## src/rtl/sram_line_controller.sv

```systemverilog
// Bridges cache line fills (4 halfword reads) and write-through words (2 halfword
// writes) onto a 16-bit asynchronous SRAM with a fixed per-beat access time.
//
// state | meaning
// IDLE  | waiting for a request; rd_req has priority over wr_req
// READ  | four halfword beats filling line_data
// WRITE | two halfword beats, low half first
// DONE  | one cycle; line_valid pulses here after a read, busy released
module sram_line_controller #(
  parameter int ACCESS_CYCLES = 2
) (
  input  logic        clk,
  input  logic        rst,
  input  logic        rd_req,
  input  logic        wr_req,
  input  logic [31:0] address,
  input  logic [31:0] wr_data,
  output logic        busy,
  output logic        line_valid,
  output logic [63:0] line_data,
  output logic [17:0] sram_addr,
  output logic [15:0] sram_dq_out,
  input  logic [15:0] sram_dq_in,
  output logic        sram_dq_oe,
  output logic        sram_we_n
);

  typedef enum logic [1:0] {IDLE, READ, WRITE, DONE} state_t;

  localparam logic [2:0] CYC_LAST = 3'(ACCESS_CYCLES - 1);

  state_t      state, state_nxt;
  logic [2:0]  cyc;
  logic [1:0]  beat;
  logic [16:0] req_addr;
  logic [15:0] wdata_hi;
  logic        beat_end;
  logic        unused_addr;

  assign beat_end    = (cyc == CYC_LAST);
  assign unused_addr = ^{address[31:19], address[1:0]};

  always_ff @(posedge clk) begin
    if (rst) begin
      state       <= IDLE;
      cyc         <= '0;
      beat        <= '0;
      req_addr    <= '0;
      wdata_hi    <= '0;
      line_data   <= '0;
      line_valid  <= 1'b0;
      sram_addr   <= '0;
      sram_dq_out <= '0;
    end else begin
      state      <= state_nxt;
      line_valid <= (state == READ) && beat_end && (beat == 2'd3);
      case (state)
        IDLE: begin
          if (rd_req) begin
            req_addr  <= address[18:2];
            sram_addr <= {address[18:3], 2'b00};
          end else if (wr_req) begin
            req_addr    <= address[18:2];
            wdata_hi    <= wr_data[31:16];
            sram_addr   <= {address[18:2], 1'b0};
            sram_dq_out <= wr_data[15:0];
          end
        end
        READ: begin
          if (beat_end) begin
            line_data[{beat, 4'b0000} +: 16] <= sram_dq_in;
            cyc <= '0;
            if (beat == 2'd3) begin
              beat <= '0;
            end else begin
              beat      <= beat + 2'd1;
              sram_addr <= {req_addr[16:1], beat + 2'd1};
            end
          end else begin
            cyc <= cyc + 3'd1;
          end
        end
        WRITE: begin
          if (beat_end) begin
            cyc <= '0;
            if (beat == 2'd1) begin
              beat <= '0;
            end else begin
              beat        <= 2'd1;
              sram_addr   <= {req_addr, 1'b1};
              sram_dq_out <= wdata_hi;
            end
          end else begin
            cyc <= cyc + 3'd1;
          end
        end
        default: ;
      endcase
    end
  end

  always_comb begin
    state_nxt  = state;
    busy       = 1'b0;
    sram_we_n  = 1'b1;
    sram_dq_oe = 1'b0;
    case (state)
      IDLE: begin
        busy = rd_req | wr_req;
        if (rd_req)      state_nxt = READ;
        else if (wr_req) state_nxt = WRITE;
      end
      READ: begin
        busy = 1'b1;
        if (beat_end && beat == 2'd3) state_nxt = DONE;
      end
      WRITE: begin
        busy       = 1'b1;
        sram_dq_oe = 1'b1;
        // the final cycle of a multi-cycle beat raises we_n to give address/data hold
        sram_we_n  = (ACCESS_CYCLES != 1) && beat_end;
        if (beat_end && beat == 2'd1) state_nxt = DONE;
      end
      DONE:    state_nxt = IDLE;
      default: state_nxt = IDLE;
    endcase
    if (rst) busy = 1'b0;
  end

endmodule

```

## config.mk

```make
export PLATFORM = asap7
export DESIGN_NAME = sram_line_controller
export DESIGN_NICKNAME = d
export VERILOG_FILES = /design/src/rtl/sram_line_controller.sv
export SDC_FILE = /design/constraint.sdc
export NUM_CORES = 1
export LEC_CHECK = 0
export ABC_AREA = 1
export BUFFER_PORTS_ARGS = -buffer_cell BUFx2_ASAP7_75t_R
export CAP_MARGIN = 15
export CORE_ASPECT_RATIO = 0.9
export CORE_MARGIN = 1.5
export CORE_UTILIZATION = 50
export CORNER = TC
export CTS_CLUSTER_SIZE = 24
export DETAILED_ROUTE_END_ITERATION = 10
export GPL_ROUTABILITY_DRIVEN = 0
export GPL_TIMING_DRIVEN = 0
export PLACE_DENSITY = 0.76
export SLEW_MARGIN = 10
export SYNTH_ARGS = -nofsm -noshare
export SYNTH_HDL_FRONTEND = slang
export SYNTH_SLANG_ARGS = --single-unit
export TNS_END_PERCENT = 100
```

## constraint.sdc

```tcl
# times in ps, capacitances in fF
create_clock -name clk -period 380 [get_ports clk]
set_input_delay 76 -clock clk [delete_from_list [all_inputs] [get_ports clk]]
set_output_delay 76 -clock clk [all_outputs]
set_load 1 [all_outputs]
```

==> results.yml, run 1 <==
run_status:
  outcome: "complete, no violations"
power_and_ir_drop:
  clockPowerShare_pct: 26.8
  finalPower_mw: 1.808
  cellPowerDensity_nw_per_um2: 14820
  pwr-share-seq_pct: 34.1
  ir_drop_mv: 5.268
  cellLeakagePower_nw: 111.4
  internal_power_mw: 1.172
  p_comb_share_pct: 39.1
  power_switching_uw: 635.2
  p_sw_share_pct: 35.14
logic_synthesis:
  synth_area_leaders: "DFFHQNx1 (40%), AOI21x1 (10%), OAI21x1 (8.1%), OR3x1 (7.2%), AO21x1 (6.3%)"
  postSynthCellCount: 833
  yosysMostFrequentCell: "INVx1"
  synth_top_cell_area_share_pct: 40.38
  yosys_most_used_dff: "DFFHQNx1"
  syn_nets: 917
  synthTopCellsByCount: "INVx1 (142), DFFHQNx1 (139), AOI21x1 (86)"
  synth_area_per_cell_um2: 0.1205
  synthDistinctLibCells: 22
  async_flop_share_pct: 0
  synth_seq_cells: 139
  synth_top_cell_by_area: "DFFHQNx1"
  syn_area_um2: 100.4
  yosys_warnings: 1
  yosysSeqAreaShare_pct: 40.38
finish:
  fillers: 1085
  drive_above_1_share_pct: 31.34
  fin_nets: 1109
  areaGrowthSynthToFinish_pct: 21.51
  antenna_cells: 0
worst_setup_path:
  end_kind: "primary output"
  r2r_end: "sram_addr[11]"
  reg2reg_from: "beat[1]"
  reg2reg_setup_slack_ps: 43
  worst_setup_path_start_kind: "flop"
  cp_slowest_cell: "DFFHQNx1"
  worstPathRequired_ps: 304
  ff2ff_path_depth: 8
  crit_end: "busy"
  critPathArrivalTime_ps: 283
  max_stage_delay_ps: 52
  crit_start: "state[0]"
  critPathMaxFanout: 10
  cp_cell_sequence: "BUFx6f, NAND2x1, BUFx3, NOR2x2, OA21x2, BUFx2"
  path_class: "reg2out"
clock_tree:
  htreeDepth: 4
  clock_path_buffers: 2
  clock_latency_ps: 85
  clk_pin_slew_ps: 17
  cts.sinks: 139
  cts_root_buffer: "BUFx4"
  cts_tree: "done"
  cts_inserted_buffers: 17
floorplanning:
  die_h_um: 16.44
  rows: 49
  ioPinCount: 186
  core_um2: 197.2
  fp.dieW_um: 17.94
  initial_core_util_pct: 50.91
  design.die.area_um2: 294.9
detailed_routing:
  drt.antenna.violating_nets: 0
  wl_um: 2262
  vias: 7607
  firstDrtPassIters: 3
  vias_per_cell: 6.702
  drt_iter0_markers: 145
  drc: 0
  wl_per_cell_um: 1.993
flow_run:
  maxCapViolCount: 0
global_route:
  grt_pass1_wl_um: 3523
  grt-ovfl-total: 0
  grt_pass1_vias: 6925
  grt_usage_pct: 9.348
  grt_max_degree: 17
timing:
  slew_headroom_pct: 70.78
  rsz0062_at_grt: "no"
  period_needed_ps: 358.7
  hold_viol: 0
  slew_violations: 0
  post-route-period-util_pct: 94.38
  clock.fmax_ghz: 2.788
  setup_viol: 0
  setup_slack_ps: 21.34
  fin_tns_setup_ps: 0
  finClkSkew_ps: 4.996
  worstMarginPinSlew_ps: 93.51
placement:
  io_buffers: 169
  post-dp-hpwl_um: 1763
  pre_cts_slack_ps: 19.95
hold_path:
  hp-class: "in2reg"
final cells by class:
class                           count  area, um2  area share [%]
Multi-Input combinational cell    489      48.87           40.07
Sequential cell                   139      40.53           33.23
Timing Repair Buffer              174      12.76           10.46
Inverter                          144      6.357           5.212
Clock buffer                       26      5.497           4.506
Buffer                             60      4.680           3.837
Tap cell                           98      2.858           2.343
Clock inverter                      5     0.4228          0.3466
stage by stage:
| step | hold WS (ps) | util (%) | area (um2) | instances |
|---|---|---|---|---|
| 2_1_floorplan | 64.64 | - | 100.4 | 833 |
| 3_3_place_gp | 62.65 | 58.61 | 115.6 | 1100 |
| 3_5_place_dp | 63.17 | 58.61 | 115.6 | 1100 |
| 4_1_cts | 21.32 | 61.76 | 121.8 | 1133 |
| 5_1_grt | 17.69 | 61.86 | 122.0 | 1135 |
| 6_report | 22.08 | 61.86 | 122.0 | 1135 |
how the worst min path moves through the flow:
stage	to	from	cells after the start
floorplan	line_data[16]	line_data[16]	2
global placement	line_data[36]	line_data[36]	3
detailed placement	line_data[46]	line_data[46]	3
CTS	wdata_hi[5]	wr_data[21]	2
global route	wdata_hi[13]	wr_data[29]	2
finish	wdata_hi[13]	wr_data[29]	2
critical path: cells and delay by family, from the launching register on:
kind	cells	cell delay [ps]
flip-flops	1	52
buffers and inverters	3	77
AO/OA/AOI/OAI	1	31
AND/OR/NAND/NOR	2	37
cells by family after synthesis:
family	Yosys count	synth area share [%]
compound gates	262	28.34
buf+inv	205	11.05
flops	139	40.38
simple gates	227	20.23
metal layers:
layer	vias to the layer above	global-route usage, %	wire [um]
M6	0	0	0
M3	478	17.43	1012
M2	3962	22.37	919
M1	3074	-	-
M7	-	0	0
M5	0	2.453	81
M4	93	3.411	249
power by group through the flow:
stage | combinational (mW) | sequential, mW | clock, mW
2_1_floorplan | 0.566 | 0.629 | 0
3_3_place_gp | 0.692 | 0.633 | 0
3_5_place_dp | 0.694 | 0.633 | 0
4_1_cts | 0.706 | 0.618 | 0.486
5_1_grt | 0.744 | 0.621 | 0.501
6_report | 0.707 | 0.617 | 0.484
sequential cells by signal, indices dropped and copies added, names as in the netlist:
signal and flops:
line_valid 1, cyc 3, sram_dq_out 16, req_addr 17, beat 2, line_data 64, state 2, sram_addr 18
wdata_hi 16
placed cells by master, fill, tap and decap left out, types with 3 or more instances in the layout:
cell and instances:
BUFx2 225, OAI21x1 70, INVx1 142, BUFx3 6
NOR2x2 3, INVx3 3, NAND2x1 51, BUFx10 21
OA211x2 33, AO21x1 72, OR3x1 83, AOI21x1 86
DFFHQNx1 139, AND3x1 6, NOR2x1 62, AND2x2 18
timing repair:
item                                    4_1_cts  5_1_grt
resized for setup                             2        1
endpoints found under the setup margin        1        1
endpoints found under the hold margin         0        0
hold buffers                                  0        0
pin swaps                                     0        2
setup buffers                                 3        2
Note: power is estimated with default switching activity, not from simulation.
==> inputs of run 2 (changes only) <==
--- a/config.mk
+++ b/config.mk
@@ -17,6 +17,7 @@
 export GPL_ROUTABILITY_DRIVEN = 0
 export GPL_TIMING_DRIVEN = 0
 export PLACE_DENSITY = 0.76
+export SETUP_SLACK_MARGIN = 30.0
 export SLEW_MARGIN = 10
 export SYNTH_ARGS = -nofsm -noshare
 export SYNTH_HDL_FRONTEND = slang
==> constraint.sdc (replaced) <==
# times in ps, capacitances in fF
create_clock -name clk -period 335 [get_ports clk]
set_input_delay 67 -clock clk [delete_from_list [all_inputs] [get_ports clk]]
set_output_delay 67 -clock clk [all_outputs]
set_load 1 [all_outputs]
==> run 2 against run 1 <==
  * The flow now finishes with violations (negative setup slack)
  * Power up 19%
  * Critical path depth up 1
  * Non-clock buffer count up 21
  * Die area unchanged
  * Sequential share of layout area down 0.81 points
  * Combinational power up 27%
  * Core utilization up 1.5 points
  * Flip-flop and latch count unchanged
  * Setup slack worse by 24 ps
  * Critical path type unchanged
  * Largest cell class unchanged
==> results.yml, run 2 (synthesized netlist as in run 1, its figures left out) <==
run_status:
  outcome: "finished with violations"
  failed_checks: "negative setup slack"
timing:
  hold_viol: 0
  slew_headroom_pct: 72.86
  slew_violations: 0
  worstMarginPinSlew_ps: 86.84
  setup_slack_ps: -2.505
  clock.fmax_ghz: 2.963
  rsz0062_at_grt: "yes"
  finClkSkew_ps: 5.031
  period_needed_ps: 337.5
  post-route-period-util_pct: 100.7
  whs_ps: 13.38
  setup_viol: 1
  fin_tns_setup_ps: -2.505
detailed_routing:
  firstDrtPassIters: 2
  vias_per_cell: 6.603
  top_layer: "M5"
  wl_um: 2307
  drt.antenna.violating_nets: 0
  drt_iter0_markers: 129
  wirelength_m2_um: 936
  wl_m3_um: 1042
  vias: 7633
  dr_wl_m4_um: 247
  wl_per_cell_um: 1.996
  drc: 0
finish:
  top_regs: "line_data: 64 flops, sram_addr: 18 flops, req_addr: 17 flops"
  drive_above_1_share_pct: 33.36
  fillers: 1076
  final_cell_mix: "BUFx2 (211), INVx1 (141), DFFHQNx1 (139)"
  fin_nets: 1130
  largest-register: "line_data"
  antenna_cells: 0
  fin_util_pct: 63.40
  final_common_cell: "BUFx2"
  areaGrowthSynthToFinish_pct: 24.53
  largest_reg_flops: 64
floorplanning:
  rows: 49
  die_h_um: 16.44
  initial_core_util_pct: 50.91
  fp.dieW_um: 17.94
  ioPinCount: 186
  core_um2: 197.2
  design.die.area_um2: 294.9
worst_setup_path:
  end_kind: "primary output"
  worst_setup_path_start_kind: "flop"
  max_stage_delay_ps: 52
  path_class: "reg2out"
  critPathMaxFanout: 4
  worstPathRequired_ps: 268
  cp_cell_sequence: "BUFx6f, NAND2x2, BUFx6f, NOR2x2, BUFx6f, OA21x2, BUFx3"
  critPathArrivalTime_ps: 271
  cpMostUsedCell: "BUFx6f"
  cp_slowest_cell: "DFFHQNx1"
clock_tree:
  cts_inserted_buffers: 17
  htreeDepth: 4
  clk_pin_slew_ps: 16
  cts_tree: "done"
  cts_root_buffer: "BUFx4"
  cts_hold_buf: 0
  clock_path_buffers: 2
  clock_latency_ps: 85
  cts.sinks: 139
power_and_ir_drop:
  ir_drop_mv: 5.952
  cellPowerDensity_nw_per_um2: 17190
  cellLeakagePower_nw: 116.8
global_route:
  grt_pass1_vias: 7018
  grt_max_degree: 17
  grt_usage_pct: 9.472
  grt_pass1_wl_um: 3568
  grt-ovfl-total: 0
placement:
  io_buffers: 169
  post-dp-hpwl_um: 1763
hold_path:
  hp-class: "in2reg"
flow_run:
  maxCapViolCount: 0
==> run 2: what timing repair did <==
action                                  4_1_cts  5_1_grt
pin swaps                                     5        3
gates resized for setup                      26       18
gates cloned                                  0        3
endpoints found under the hold margin         0        0
setup buffers                                16        6
endpoints found under the setup margin       70       78
==> run 2: worst paths after layout <==
path,startpoint,end,slack [ps],depth (start not counted)
max reg2reg,cyc[1],line_data[29],30,9
min,wr_data[29],wdata_hi[13],13,2
max,state[0],busy,-3,7
min reg2reg,line_data[42],line_data[42],63,3
==> run 2: power breakdown <==
group	switching (mW)	internal, mW
Clock	0.201	0.348
Sequential	0.0473	0.654
Combinational	0.498	0.401
==> run 2: per-layer routing <==
layer / up-vias / track usage, %
M1: 3115 / -
M2: 3967 / 22.48
M3: 461 / 17.87
M4: 90 / 3.437
M5: 0 / 2.453
M6: 0 / 0
M7: - / 0
==> run 2: final cells by class <==
class | instances | area [um2] | share of cell area [%]
multi-input combinational | 489 | 49.22 | 39.37
inverter | 144 | 6.386 | 5.108
clock inverter | 5 | 0.4228 | 0.3382
sequential | 139 | 40.53 | 32.42
clock buffer | 26 | 5.497 | 4.397
buffer | 61 | 5.278 | 4.222
tap | 98 | 2.858 | 2.286
timing repair buffer | 194 | 14.81 | 11.85
==> run 2: stage by stage <==
| stage | total power [mW] | setup WS [ps] | cells | instance area (um2) |
|---|---|---|---|---|
| after floorplan | 1.356 | 40.89 | 833 | 100.4 |
| after global placement | 1.503 | -7.653 | 1100 | 115.6 |
| after detailed placement | 1.505 | -7.051 | 1100 | 115.6 |
| after CTS | 2.115 | -6.231 | 1147 | 123.7 |
| after global routing | 2.217 | -13.35 | 1156 | 125.0 |
| final | 2.149 | -2.505 | 1156 | 125.0 |
==> run 2: worst max-delay path: cells and delay by family (launching register included) <==
family	cells	cell delay, ps
buffers and inverters	4	85
flip-flops	1	52
AND/OR/NAND/NOR	2	25
AO/OA/AOI/OAI	1	24
